Note: the PDK is modified. The flow below ran on IHP SG13G2 with a modified .lib file, in which the cells' delays, pin capacitances and power were randomly rescaled. The results are therefore not those of the original IHP SG13G2. The other PDK files (.lef, .gds, wire RC) are unchanged.

[config.mk]
export PLATFORM = ihp-sg13g2
export DESIGN_NAME = system
export DESIGN_NICKNAME = d
export VERILOG_FILES = /design/src/rtl/system.sv
export SDC_FILE = /design/constraint.sdc
export NUM_CORES = 1
export LEC_CHECK = 0
export ABC_CLOCK_PERIOD_IN_PS = 5700
export BUFFER_PORTS_ARGS = -buffer_cell sg13g2_buf_2
export CORE_MARGIN = 24
export CORE_UTILIZATION = 30
export DETAILED_ROUTE_END_ITERATION = 8
export GPL_TIMING_DRIVEN = 0
export HOLD_SLACK_MARGIN = 0.02
export LIB_FILES = /design/modified/sg13g2_stdcell_typ_1p20V_25C.lib
export PLACE_DENSITY = 0.46
export SETUP_SLACK_MARGIN = 0.1
export SYNTH_ARGS = -nofsm -noshare
export SYNTH_HDL_FRONTEND = slang
export SYNTH_SLANG_ARGS = --single-unit
[constraint.sdc]
create_clock -name clk -period 5.7 [get_ports clk]
set_input_delay 1.425 -clock clk [delete_from_list [all_inputs] [get_ports clk]]
set_output_delay 1.425 -clock clk [all_outputs]
set_load 0.01 [all_outputs]
[src/rtl/system.sv]
// VGA 640x480 timing generator with a free-running heartbeat LED.
// A pixel divider produces a one-cycle pixel enable. The enable steps
// the horizontal counter, and the horizontal wrap steps the vertical
// counter. Both sync outputs are registered from the *next* counter
// value, so each sync changes on the same edge as the counter it decodes.
// Reset (btns) is asynchronous and active-high. Release takes effect on
// the first rising edge that sees btns low, with no synchronizer stage.
module system #(
   parameter int CLK_FREQ        = 100000000,
   parameter int LED_HALF_PERIOD = CLK_FREQ / 2,
   parameter int PIX_DIV         = 4,
   parameter int H_VISIBLE       = 640,
   parameter int H_FRONT         = 16,
   parameter int H_SYNC          = 96,
   parameter int H_BACK          = 48,
   parameter int V_VISIBLE       = 480,
   parameter int V_FRONT         = 10,
   parameter int V_SYNC          = 2,
   parameter int V_BACK          = 33
) (
   input  logic clk,
   input  logic btns,
   output logic Led,
   output logic Hsync,
   output logic Vsync
);

   // Derived timing constants, sized to the 10-bit counters.
   localparam int H_TOTAL = H_VISIBLE + H_FRONT + H_SYNC + H_BACK;
   localparam int V_TOTAL = V_VISIBLE + V_FRONT + V_SYNC + V_BACK;

   localparam logic [9:0] H_LAST   = 10'(H_TOTAL - 1);
   localparam logic [9:0] V_LAST   = 10'(V_TOTAL - 1);
   localparam logic [9:0] HS_START = 10'(H_VISIBLE + H_FRONT);
   localparam logic [9:0] HS_END   = 10'(H_VISIBLE + H_FRONT + H_SYNC);
   localparam logic [9:0] VS_START = 10'(V_VISIBLE + V_FRONT);
   localparam logic [9:0] VS_END   = 10'(V_VISIBLE + V_FRONT + V_SYNC);

   localparam int DIV_W = (PIX_DIV > 1) ? $clog2(PIX_DIV) : 1;
   localparam logic [DIV_W-1:0] DIV_LAST = DIV_W'(PIX_DIV - 1);

   localparam int LED_W = (LED_HALF_PERIOD > 1) ? $clog2(LED_HALF_PERIOD) : 1;
   localparam logic [LED_W-1:0] LED_LAST = LED_W'(LED_HALF_PERIOD - 1);

   logic [DIV_W-1:0] div_q,   div_d;
   logic [9:0]       hcnt_q,  hcnt_d;
   logic [9:0]       vcnt_q,  vcnt_d;
   logic             hsync_q, hsync_d;
   logic             vsync_q, vsync_d;
   logic [LED_W-1:0] hb_q,    hb_d;
   logic             led_q,   led_d;

   logic pix_en;
   logic h_wrap;
   logic hb_wrap;

   // Video counter chain: the divider gates hcnt, and the hcnt wrap gates vcnt.
   always_comb begin
      pix_en = (div_q == DIV_LAST);
      h_wrap = pix_en && (hcnt_q == H_LAST);
      div_d  = pix_en ? '0 : div_q + DIV_W'(1);
      hcnt_d = hcnt_q;
      vcnt_d = vcnt_q;
      if (pix_en) begin
         hcnt_d = h_wrap ? 10'd0 : hcnt_q + 10'd1;
      end
      if (h_wrap) begin
         vcnt_d = (vcnt_q == V_LAST) ? 10'd0 : vcnt_q + 10'd1;
      end
   end

   // Sync decode from the next counter values, so each sync stays aligned with its counter.
   always_comb begin
      hsync_d = !((hcnt_d >= HS_START) && (hcnt_d < HS_END));
      vsync_d = !((vcnt_d >= VS_START) && (vcnt_d < VS_END));
   end

   // Heartbeat: toggle the LED each time the half-period counter wraps.
   always_comb begin
      hb_wrap = (hb_q == LED_LAST);
      hb_d    = hb_wrap ? '0 : hb_q + LED_W'(1);
      led_d   = hb_wrap ? ~led_q : led_q;
   end

   // State registers, cleared asynchronously by btns.
   always_ff @(posedge clk or posedge btns) begin
      if (btns) begin
         div_q   <= '0;
         hcnt_q  <= 10'd0;
         vcnt_q  <= 10'd0;
         hsync_q <= 1'b1;
         vsync_q <= 1'b1;
         hb_q    <= '0;
         led_q   <= 1'b0;
      end else begin
         div_q   <= div_d;
         hcnt_q  <= hcnt_d;
         vcnt_q  <= vcnt_d;
         hsync_q <= hsync_d;
         vsync_q <= vsync_d;
         hb_q    <= hb_d;
         led_q   <= led_d;
      end
   end

   assign Hsync = hsync_q;
   assign Vsync = vsync_q;
   assign Led   = led_q;

endmodule

[ihp-sg13g2_excerpts/config.mk]
# From ihp-sg13g2/config.mk (excerpt)
# A value set with ?= is a default, which the design's own settings replace.
export DONT_USE_CELLS += \
sg13g2_lgcp_1 \
sg13g2_sighold \
sg13g2_slgcp_1 \
sg13g2_dfrbp_2
export CORE_MARGIN ?= 17.5
export PLACE_DENSITY ?= 0.65
export MIN_ROUTING_LAYER    ?= Metal2
export MAX_ROUTING_LAYER    ?= Metal5
[ihp-sg13g2_excerpts/tech.lef]
# From ihp-sg13g2/lef/sg13g2_tech.lef (excerpt)
LAYER Metal1
  TYPE ROUTING ;
  DIRECTION HORIZONTAL ;
  PITCH 0.42 ;
  WIDTH 0.16 ;
END Metal1
LAYER Metal2
  TYPE ROUTING ;
  DIRECTION VERTICAL ;
  PITCH 0.48 ;
  WIDTH 0.20 ;
END Metal2
LAYER Metal3
  TYPE ROUTING ;
  DIRECTION HORIZONTAL ;
  PITCH 0.42 ;
  WIDTH 0.20 ;
END Metal3
LAYER Metal4
  TYPE ROUTING ;
  DIRECTION VERTICAL ;
  PITCH 0.48 ;
  WIDTH 0.20 ;
END Metal4
LAYER Metal5
  TYPE ROUTING ;
  DIRECTION HORIZONTAL ;
  PITCH 0.42 ;
  WIDTH 0.20 ;
END Metal5
# From ihp-sg13g2/lef/sg13g2_stdcell.lef (excerpt)
SITE CoreSite
  CLASS CORE ;
  SIZE 0.48 BY 3.78 ;
END CoreSite
[ihp-sg13g2_excerpts/setRC.tcl]
# From ihp-sg13g2/setRC.tcl (excerpt)
# kohm/um and pF/um, for estimates until the routed wires are extracted.
set_layer_rc -layer Metal2 -resistance 2.53519E-03 -capacitance 1.69121E-04
set_layer_rc -layer Metal3 -resistance 1.54329E-03 -capacitance 1.82832E-04
set_layer_rc -layer Metal4 -resistance 6.31424E-04 -capacitance 1.66454E-04
set_layer_rc -layer Metal5 -resistance 6.84051E-04 -capacitance 8.57431E-05
set_wire_rc -signal -resistance 2.07259E-03 -capacitance 1.73072E-04
set_wire_rc -clock -resistance 2.48603E-03 -capacitance 1.44812E-04
[ihp-sg13g2_excerpts/modified/cells.lib]
/* modified .lib (not the original values) */
/* An excerpt, not the whole library; the values are the modified ones that the flow read. Cells:
   for some kinds of gate, the type with the most instances after synthesis of the first run. Some
   cells of the worst setup path after synthesis of the first run are included. Delay tables are
   given for some arcs of that path, cut to the rows and columns near its slews and loads. The other
   tables are samples, cut to their first index points. Everything else is left out. */
/* /design/modified/sg13g2_stdcell_typ_1p20V_25C.lib (modified) */
library (sg13g2_stdcell_typ_1p20V_25C) {
  delay_model : table_lookup;
  capacitive_load_unit (1,pf);
  leakage_power_unit : "1pW";
  time_unit : "1ns";
  voltage_unit : "1V";
  input_threshold_pct_fall : 50;
  input_threshold_pct_rise : 50;
  nom_voltage : 1.2;
  output_threshold_pct_fall : 50;
  output_threshold_pct_rise : 50;
  slew_lower_threshold_pct_fall : 20;
  slew_lower_threshold_pct_rise : 20;
  slew_upper_threshold_pct_fall : 80;
  slew_upper_threshold_pct_rise : 80;
  power_lut_template (POWER_7x7ds1) {
    variable_1 : input_transition_time;
    variable_2 : total_output_net_capacitance;
  }
  lu_table_template (TIMING_DELAY_7x7ds1) {
    variable_1 : input_net_transition;
    variable_2 : total_output_net_capacitance;
  }
  power_lut_template (passive_POWER_7x1ds1) {
    variable_1 : input_transition_time;
  }
  cell (sg13g2_a21oi_1) {
    area : 9.072;
    cell_leakage_power : 85.8578;
    pin (Y) {
      direction : "output";
      function : "!((A1*A2)+B1)";
      max_capacitance : 0.3;
      timing () {
        related_pin : "A1";
        timing_sense : negative_unate;
        timing_type : combinational;
        cell_rise (TIMING_DELAY_7x7ds1) {
          index_1 ("0.0186, 0.0966, 0.174");
          index_2 ("0.001, 0.0234, 0.039");
          values ( \
            "0.0431574, 0.164407, 0.247237", \
            "0.066836, 0.194269, 0.277489", \
            "0.0797977, 0.219376, 0.303655" \
          );
        }
      }
    }
    pin (A1) {
      direction : "input";
      capacitance : 0.00358656;
    }
    pin (A2) {
      direction : "input";
      capacitance : 0.00362889;
    }
    pin (B1) {
      direction : "input";
      capacitance : 0.00342517;
    }
  }
  cell (sg13g2_and2_1) {
    area : 9.072;
    cell_leakage_power : 50.9157;
    pin (X) {
      direction : "output";
      function : "(A*B)";
      max_capacitance : 0.3;
      timing () {
        related_pin : "A";
        timing_sense : positive_unate;
        timing_type : combinational;
        cell_rise (TIMING_DELAY_7x7ds1) {
          index_1 ("0.0186, 0.0966");
          index_2 ("0.001, 0.0234, 0.039");
          values ( \
            "0.0815459, 0.166151, 0.219906", \
            "0.121139, 0.206941, 0.260603" \
          );
        }
      }
    }
    pin (A) {
      direction : "input";
      capacitance : 0.00383927;
    }
    pin (B) {
      direction : "input";
      capacitance : 0.00382954;
    }
  }
  cell (sg13g2_buf_4) {
    area : 14.5152;
    cell_leakage_power : 192.292;
    pin (X) {
      direction : "output";
      function : "A";
      max_capacitance : 1.2;
      timing () {
        related_pin : "A";
        timing_sense : positive_unate;
        timing_type : combinational;
        cell_rise (TIMING_DELAY_7x7ds1) {
          index_1 ("0.0186, 0.0966");
          index_2 ("0.001, 0.0936");
          values ( \
            "0.0871611, 0.180161", \
            "0.138451, 0.232905" \
          );
        }
      }
    }
    pin (A) {
      direction : "input";
      capacitance : 0.00496088;
    }
  }
  cell (sg13g2_dfrbpq_1) {
    area : 48.9888;
    cell_leakage_power : 178.681;
    pin (Q) {
      direction : "output";
      function : "IQ";
      max_capacitance : 0.3;
      timing () {
        related_pin : "CLK";
        timing_sense : non_unate;
        timing_type : rising_edge;
        cell_rise (TIMING_DELAY_7x7ds1) {
          index_1 ("0.0186, 0.0966");
          index_2 ("0.001, 0.0234, 0.039");
          values ( \
            "0.184448, 0.261436, 0.312549", \
            "0.228782, 0.306448, 0.357698" \
          );
        }
      }
    }
    pin (CLK) {
      direction : "input";
      capacitance : 0.00326822;
      internal_power () {
        rise_power (passive_POWER_7x1ds1) {
          index_1 ("0.0186, 0.0966");
          values ( \
            "0.0125934, 0.012153" \
          );
        }
      }
    }
    pin (D) {
      direction : "input";
      capacitance : 0.00167515;
    }
    pin (RESET_B) {
      direction : "input";
      capacitance : 0.00600226;
    }
    ff (IQ,IQN) {
      clear : "RESET_B'";
      clocked_on : "CLK";
      next_state : "D";
    }
  }
  cell (sg13g2_inv_1) {
    area : 5.4432;
    cell_leakage_power : 40.322;
    pin (Y) {
      direction : "output";
      function : "!(A)";
      max_capacitance : 0.3;
      timing () {
        related_pin : "A";
        timing_sense : negative_unate;
        timing_type : combinational;
        cell_fall (TIMING_DELAY_7x7ds1) {
          index_1 ("0.0186, 0.0966");
          index_2 ("0.001, 0.0234");
          values ( \
            "0.0206792, 0.0750341", \
            "0.0412716, 0.122564" \
          );
        }
      }
    }
    pin (A) {
      direction : "input";
      capacitance : 0.00329757;
    }
  }
  cell (sg13g2_nand3_1) {
    area : 9.072;
    cell_leakage_power : 30.5147;
    pin (Y) {
      direction : "output";
      function : "!(A*B*C)";
      max_capacitance : 0.3;
      timing () {
        related_pin : "A";
        timing_sense : negative_unate;
        timing_type : combinational;
        cell_rise (TIMING_DELAY_7x7ds1) {
          index_1 ("0.0186, 0.0966, 0.174");
          index_2 ("0.001, 0.0234, 0.039");
          values ( \
            "0.0256186, 0.0893872, 0.132626", \
            "0.0492942, 0.132368, 0.176997", \
            "0.0610425, 0.166523, 0.216295" \
          );
        }
      }
    }
    pin (A) {
      direction : "input";
      capacitance : 0.00331174;
    }
    pin (B) {
      direction : "input";
      capacitance : 0.00346091;
    }
    pin (C) {
      direction : "input";
      capacitance : 0.00342605;
    }
  }
  cell (sg13g2_nor2_1) {
    area : 7.2576;
    cell_leakage_power : 48.0956;
    pin (Y) {
      direction : "output";
      function : "!(A+B)";
      max_capacitance : 0.3;
      timing () {
        related_pin : "A";
        timing_sense : negative_unate;
        timing_type : combinational;
        cell_rise (TIMING_DELAY_7x7ds1) {
          index_1 ("0.0186, 0.0966");
          index_2 ("0.001, 0.0234, 0.039");
          values ( \
            "0.0423674, 0.174646, 0.265323", \
            "0.0662667, 0.20608, 0.297062" \
          );
        }
      }
      internal_power () {
        related_pin : "B";
        rise_power (POWER_7x7ds1) {
          index_1 ("0.0186, 0.0966");
          index_2 ("0.001, 0.0234, 0.039");
          values ( \
            "0.00143851, 0.00170757, 0.00170918", \
            "0.00138479, 0.00154445, 0.00156732" \
          );
        }
      }
    }
    pin (A) {
      direction : "input";
      capacitance : 0.00322312;
    }
    pin (B) {
      direction : "input";
      capacitance : 0.0030942;
    }
  }
  cell (sg13g2_o21ai_1) {
    area : 9.072;
    cell_leakage_power : 48.1232;
    pin (Y) {
      direction : "output";
      function : "!((A1+A2)*B1)";
      max_capacitance : 0.3;
      timing () {
        related_pin : "A1";
        timing_sense : negative_unate;
        timing_type : combinational;
        cell_rise (TIMING_DELAY_7x7ds1) {
          index_1 ("0.0186, 0.0966, 0.174");
          index_2 ("0.001, 0.0234, 0.039");
          values ( \
            "0.05481, 0.183374, 0.271407", \
            "0.0781856, 0.209946, 0.298211", \
            "0.0933849, 0.232687, 0.321275" \
          );
        }
      }
    }
    pin (A1) {
      direction : "input";
      capacitance : 0.00377614;
    }
    pin (A2) {
      direction : "input";
      capacitance : 0.00374147;
    }
    pin (B1) {
      direction : "input";
      capacitance : 0.00359479;
    }
  }
  cell (sg13g2_or2_1) {
    area : 9.072;
    cell_leakage_power : 64.3412;
    pin (X) {
      direction : "output";
      function : "(A+B)";
      max_capacitance : 0.3;
      timing () {
        related_pin : "A";
        timing_sense : positive_unate;
        timing_type : combinational;
        cell_rise (TIMING_DELAY_7x7ds1) {
          index_1 ("0.0186, 0.0966, 0.174");
          index_2 ("0.001, 0.0234, 0.039");
          values ( \
            "0.0428387, 0.0929792, 0.125988", \
            "0.0710831, 0.121621, 0.154671", \
            "0.0892977, 0.140497, 0.173515" \
          );
        }
      }
    }
    pin (A) {
      direction : "input";
      capacitance : 0.00306125;
    }
    pin (B) {
      direction : "input";
      capacitance : 0.00284843;
    }
  }
  cell (sg13g2_xnor2_1) {
    area : 14.5152;
    cell_leakage_power : 74.0115;
    pin (Y) {
      direction : "output";
      function : "!(A^B)";
      max_capacitance : 0.3;
      timing () {
        related_pin : "A";
        timing_sense : non_unate;
        timing_type : combinational;
        cell_rise (TIMING_DELAY_7x7ds1) {
          index_1 ("0.0186, 0.0966, 0.174");
          index_2 ("0.001, 0.0234");
          values ( \
            "0.0500444, 0.171502", \
            "0.0753828, 0.201096", \
            "0.0911234, 0.226658" \
          );
        }
      }
      internal_power () {
        related_pin : "B";
        rise_power (POWER_7x7ds1) {
          index_1 ("0.0186, 0.0966");
          index_2 ("0.001, 0.0234, 0.039");
          values ( \
            "0.00787511, 0.00784238, 0.00766372", \
            "0.0075413, 0.00769737, 0.00765944" \
          );
        }
      }
    }
    pin (A) {
      direction : "input";
      capacitance : 0.0069148;
    }
    pin (B) {
      direction : "input";
      capacitance : 0.00625862;
    }
  }
}
# results with the modified .lib
# Cells and area after synthesis of the first run, for the excerpt's cell types
# synth_cell_usage
cell	n	total_area_um2
dfrbpq_1	51	2498.4
xnor2_1	24	348.4
nor2_1	22	159.7
nand3_1	16	145.2
inv_1	14	76.2
o21ai_1	9	81.6
and2_1	7	63.5
a21oi_1	5	45.4
buf_4	2	29.0
or2_1	2	18.1
other types (19)	79	925.3
total	231	4390.8

# Worst setup path after synthesis of the first run, arc by arc
# OpenSTA, ideal clock, no wires.
# synth_launch
path_type	reg-to-output
launch_clk_at_ns	0.0000
# synth_path_arcs
cell	pins	edge_in_out	input_transition_ns	output_load_pF	cell_delay_ns
dfrbpq_1	CLK -> Q	rise -> rise	0.0000	0.0034	0.1820
inv_1	A -> Y	rise -> fall	0.0309	0.0100	0.0475
# synth_path_end
arrival_time_ns	0.2294
t_required_ns	4.2750
path_slack_ns	4.0456

# results with the modified .lib
==> results of run 1 <==
## where the power goes
group	switching, µW	internal, µW	total, µW
logic	5.63	0.698	6.33
registers	0	540	540
clock network	89.9	45.6	136
total	95.6	586	682
## layer usage
layer	routed length (µm)	GRT usage [%]
Metal2	3140	7.11
Metal3	2660	5.16
Metal4	31	0
Metal5	0	0
## final cells by class
cell class	count	area, µm²	share of cell area [%]
Sequential cell	51	2500	53.4
Inverter	14	76.2	1.63
Timing Repair Buffer	15	116	2.48
Clock buffer	14	176	3.76
Multi-Input combinational cell	162	1750	37.5
Buffer	4	61.7	1.32
## Yosys cell counts
master and count:
dfrbpq_1 51, xnor2_1 24, nor2_1 22, nand2_1 16, nand3_1 16, xor2_1 16, inv_1 14, nand4_1 10
o21ai_1 9, and2_1 7, nor3_1 6, nor4_1 6, a21oi_1 5, and4_1 5, and3_1 3, nand2b_1 3
a221oi_1 2, and4_2 2, buf_4 2, nor3_2 2, or2_1 2, a21o_1 1, buf_2 1, buf_8 1
nand3b_1 1, nor2b_1 1, nor4_2 1, or3_1 1, or4_1 1
## cell families (layout without fill, tap and decap cells)
family | Yosys count | after routing | synth area share, %
compound gates | 17 | 17 | 3.84
xor+xnor | 40 | 40 | 13.2
buf+inv | 18 | 47 | 3.14
flops | 51 | 51 | 56.9
simple gates | 105 | 105 | 22.9
## metrics by stage
step | hold WS (ns) | worst slack, ns | instances
floorplan | 0.304 | 2.89 | 231
global placement | 0.310 | 2.38 | 235
detailed placement | 0.311 | 3.28 | 246
CTS | 0.338 | 3.55 | 260
global route | 0.349 | 3.50 | 260
finish | 0.332 | 3.58 | 260
## worst paths after layout
check	cells past startpoint	endpoint	from	slack, ns
setup / recovery	1	Led	Led	3.58
hold reg to reg	1	Led	Led	0.33
hold / removal	1	Led	Led	0.33
setup reg to reg	7	hb_q[20]	hb_q[0]	3.83
min in group asynchronous	3	vcnt_q[2]	btns	1.62
max in group asynchronous	4	vcnt_q[1]	btns	3.67
## flip-flops by register name, summed over array words and instances, names as in the netlist
signal and flops:
hb_q 26, hcnt_q 10, Vsync 1, Led 1, div_q 2, Hsync 1
vcnt_q 10
==> impl_metrics.env, run 1 <==
export IMPL_postCtsSetupRepairBufs=0
export IMPL_path_class="reg2out"
export IMPL_initial_core_util_pct=31.0
export IMPL_tightest_slew_ns=0.439
export IMPL_io_pins=5
export IMPL_htreeDepth=3
export IMPL_cpPeakStageDelay_ns=0.25
export IMPL_synth_top_area_share_pct=56.9
export IMPL_yosysTopAreaCell="dfrbpq_1"
export IMPL_worstPathRequired_ns=4.28
export IMPL_final_area_um2=4680
export IMPL_drtIter0Drc=34
export IMPL_insertion_delay_ns=0.33
export IMPL_grt_setup_unrepaired="false"
export IMPL_synth_area_leaders="dfrbpq_1 57%, xnor2_1 7.9%, xor2_1 5.3%"
export IMPL_syn_nets=233
export IMPL_holdBufCountCts=0
export IMPL_cts_sinks=51
export IMPL_rows=31
export IMPL_fp_dieW_um=169
export IMPL_wl_per_cell_um=22.4
export IMPL_yosys_warnings=1
export IMPL_ys_seq_area_share_pct=56.9
export IMPL_dp_hpwl_um=4200
export IMPL_place_gp_congestion=0.456
export IMPL_post_route_cells_drive_above_1_share_pct=10.4
export IMPL_drv_slew=0
export IMPL_fin_crit_ns=2.12
export IMPL_portBuffers=4
export IMPL_design_die_area_um2=28600
export IMPL_yosys_register_bits=51
export IMPL_crit_fanout=2
export IMPL_final_cell_mix="51 x dfrbpq_1, 24 x xnor2_1, 22 x nor2_1"
export IMPL_layout_nets=259
export IMPL_fin_crit_sh_pct=37.3
export IMPL_route_detailed_drc=0
export IMPL_power_uw=682
export IMPL_status="finished clean"
export IMPL_utilization_pct=33.0
export IMPL_antennaDiodeCount=0
export IMPL_cp_data_arrival_time_ns=0.70
export IMPL_tap_cells=0
export IMPL_path_buf_inv=1
export IMPL_yosysUniqueCellTypes=29
export IMPL_hp_class="reg2reg"
export IMPL_grt_max_degree=9
export IMPL_fanout_violations=0
export IMPL_cp_top_family="flip-flops"
export IMPL_cp_end_kind="output port"
export IMPL_layout_commonest_cell="dfrbpq_1"
export IMPL_maxCapViolCount=0
export IMPL_synthCells=231
export IMPL_via_per_inst=6.08
export IMPL_clk_pin_slew_ns=0.07
export IMPL_start_kind="flop"
export IMPL_clock_path_buffers=2
export IMPL_cts_root_buf="buf_4"
export IMPL_finalHoldViolations=0
export IMPL_vdd_drop_max_v=0.000912
export IMPL_clock_fmax_mhz=471
export IMPL_slew_headroom_pct=82.5
export IMPL_grt_pass1_vias=1665
export IMPL_fp_dieH_um=169
export IMPL_cts_repair_resized=0
export IMPL_cts_tree="done"
export IMPL_placed_area_um2=4510
export IMPL_finalClockSkew_ns=0.00606
export IMPL_syn_avg_cell_area_um2=19.0
export IMPL_syn_to_final_growth_pct=6.65
export IMPL_grt_use_total_pct=3.02
export IMPL_setup_tns_ns=0
export IMPL_p_per_area_nw_per_um2=146
export IMPL_core_um2=14200
export IMPL_drtAntennaViolNets=0
export IMPL_first_pass_iters=4
export IMPL_route_vias_total=1581
export IMPL_setup_violations_final=0
export IMPL_antenna_found_initial=0
export IMPL_grt_overflow_total=0
export IMPL_p_leak_uw=0.312
export IMPL_grt_pass1_wl_um=9660
export IMPL_slowest_stage="dfrbpq_1"
export IMPL_syn_area_um2=4390
export IMPL_wirelength_um=5830
export IMPL_cp_cell_sequence="buf_2"
export IMPL_fillers=917
export IMPL_numCtsBuffers=9
No activity file was read; power rests on OpenSTA's default activity.
==> run 2: changes to the inputs <==
--- a/config.mk
+++ b/config.mk
@@ -5,7 +5,7 @@
 export SDC_FILE = /design/constraint.sdc
 export NUM_CORES = 1
 export LEC_CHECK = 0
-export ABC_CLOCK_PERIOD_IN_PS = 5700
+export ABC_CLOCK_PERIOD_IN_PS = 1750
 export BUFFER_PORTS_ARGS = -buffer_cell sg13g2_buf_2
 export CORE_MARGIN = 24
 export CORE_UTILIZATION = 30
@@ -13,7 +13,7 @@
 export GPL_TIMING_DRIVEN = 0
 export HOLD_SLACK_MARGIN = 0.02
 export LIB_FILES = /design/modified/sg13g2_stdcell_typ_1p20V_25C.lib
-export PLACE_DENSITY = 0.46
+export PLACE_DENSITY = 0.48
 export SETUP_SLACK_MARGIN = 0.1
 export SYNTH_ARGS = -nofsm -noshare
 export SYNTH_HDL_FRONTEND = slang
==> constraint.sdc (replaced) <==
create_clock -name clk -period 1.75 [get_ports clk]
set_input_delay 0.4375 -clock clk [delete_from_list [all_inputs] [get_ports clk]]
set_output_delay 0.4375 -clock clk [all_outputs]
set_load 0.01 [all_outputs]
# results with the modified .lib
==> impl_metrics.env, run 2 (synthesized netlist as in run 1, its figures left out) <==
export IMPL_htreeDepth=3
export IMPL_ff2ff_setup_slack_ns=0.19
export IMPL_cts_root_buf="buf_4"
export IMPL_drtAntennaViolNets=0
export IMPL_drtIter0Drc=68
export IMPL_reg2reg_depth=7
export IMPL_finalClockSkew_ns=0.00719
export IMPL_finalNonFillerCells=268
export IMPL_top_layer="Metal4"
export IMPL_path_buf_inv=2
export IMPL_holdBufCountCts=0
export IMPL_fin_crit_sh_pct=88.9
export IMPL_power_uw=2220
export IMPL_min_delay_start="hb_q[3]"
export IMPL_finalHoldViolations=0
export IMPL_vdd_drop_max_v=0.00325
export IMPL_antenna_found_initial=0
export IMPL_first_pass_iters=4
export IMPL_dp_hpwl_um=4150
export IMPL_route_detailed_drc=0
export IMPL_tap_cells=0
export IMPL_insertion_delay_ns=0.32
export IMPL_grt_pass1_vias=1666
export IMPL_slew_headroom_pct=81.8
export IMPL_via_per_inst=6.06
export IMPL_cp_data_arrival_time_ns=1.72
export IMPL_cts_sinks=51
export IMPL_layout_nets=267
export IMPL_setup_violations_final=0
export IMPL_cts_tree="done"
export IMPL_path_class="reg2reg"
export IMPL_place_gp_congestion=0.456
export IMPL_metal4_length_um=63
export IMPL_worstPathRequired_ns=1.92
export IMPL_fp_dieW_um=169
export IMPL_clock_path_buffers=2
export IMPL_final_cell_mix="45 x dfrbpq_1, 24 x xnor2_1, 22 x nor2_1"
export IMPL_worstReg2RegEnd="hcnt_q[9]"
export IMPL_route_vias_total=1625
export IMPL_final_area_um2=4780
export IMPL_worstSetupPathDepth=7
export IMPL_fp_dieH_um=169
export IMPL_worstReg2RegStart="hcnt_q[0]"
export IMPL_initial_core_util_pct=31.0
export IMPL_wl_metal3_um=2660
export IMPL_syn_to_final_growth_pct=8.93
export IMPL_regMostFlops="hb_q"
export IMPL_grt_pass1_wl_um=9790
export IMPL_wirelength_um=5820
export IMPL_reg_top3="hb_q x26, hcnt_q x10, vcnt_q x10"
export IMPL_design_die_area_um2=28600
export IMPL_wl_metal2_um=3100
export IMPL_post_place_cells=245
export IMPL_io_pins=5
export IMPL_maxCapViolCount=0
export IMPL_cp_startpoint="hcnt_q[0]"
export IMPL_crit_fanout=8
export IMPL_grt_max_degree=9
export IMPL_p_per_area_nw_per_um2=464
export IMPL_largest_register_ffs=26
export IMPL_grt_overflow_total=0
export IMPL_rows=31
export IMPL_clk_pin_slew_ns=0.07
export IMPL_fin_crit_ns=1.56
export IMPL_status="finished clean"
export IMPL_numCtsBuffers=9
export IMPL_portBuffers=4
export IMPL_cp_cell_sequence="and4_2, and4_2, buf_2, buf_2, nand3_1, nor2b_1, a221oi_1"
export IMPL_cpPeakStageDelay_ns=0.30
export IMPL_clock_fmax_mhz=642
export IMPL_cp_top_family="simple AND/OR/NAND/NOR gates"
export IMPL_wl_per_cell_um=21.7
export IMPL_grt_setup_unrepaired="false"
export IMPL_slowest_stage="and4_2"
export IMPL_antennaDiodeCount=0
export IMPL_hp_class="reg2reg"
export IMPL_endpoint="hcnt_q[9]"
export IMPL_tightest_slew_ns=0.456
export IMPL_drv_slew=0
export IMPL_fanout_violations=0
export IMPL_cp_end_kind="flop"
export IMPL_placed_area_um2=4500
export IMPL_core_um2=14200
export IMPL_setup_tns_ns=0
export IMPL_layout_commonest_cell="dfrbpq_1"
export IMPL_grt_use_total_pct=3.05
export IMPL_post_route_cells_drive_above_1_share_pct=13.8
export IMPL_start_kind="flop"
export IMPL_p_leak_uw=0.309
run 2: layout make-up:
class,count,area [µm²]
fillers,915,9390
clock buffers,14,176
flip-flops and latches,51,2510
plain buffers,4,70.8
inverters,14,78.0
repair buffers,23,194
multi-input cells,162,1750
run 2: layer usage:
layer   vias up  global-route usage (%)
Metal3       20                    5.28
Metal4        0                       0
Metal2      704                    7.12
Metal1      901                       -
Metal5        -                       0
run 2: repair_timing:
item,4_1_cts,5_1_grt
gates resized for setup,2,9
pin swaps,1,3
endpoints found under the setup margin,10,17
cloned,0,0
setup buffers,2,8
run 2: where the power goes:
part | internal, µW | switching [µW] | total, µW
Clock | 148 | 288 | 437
Combinational | 2.13 | 18.5 | 20.6
Sequential | 1760 | 0 | 1760
run 2: stage by stage:
step	worst slack, ns	utilization (%)	hold slack [ns]
CTS	0.0456	33.1	0.339
global route	0.110	33.7	0.345
detailed placement	-0.135	31.8	0.315
floorplan	0.318	-	0.304
finish	0.193	33.7	0.329
global placement	0.0879	31.2	0.310
run 2: worst min-delay path by stage:
stage,to,slack [ns],cells after the start
2_1_floorplan,hcnt_q[1],0.30,1
3_3_place_gp,Led,0.31,1
3_5_place_dp,Led,0.32,1
4_1_cts,Led,0.34,1
5_1_grt,hb_q[3],0.34,1
6_report,hb_q[3],0.33,1
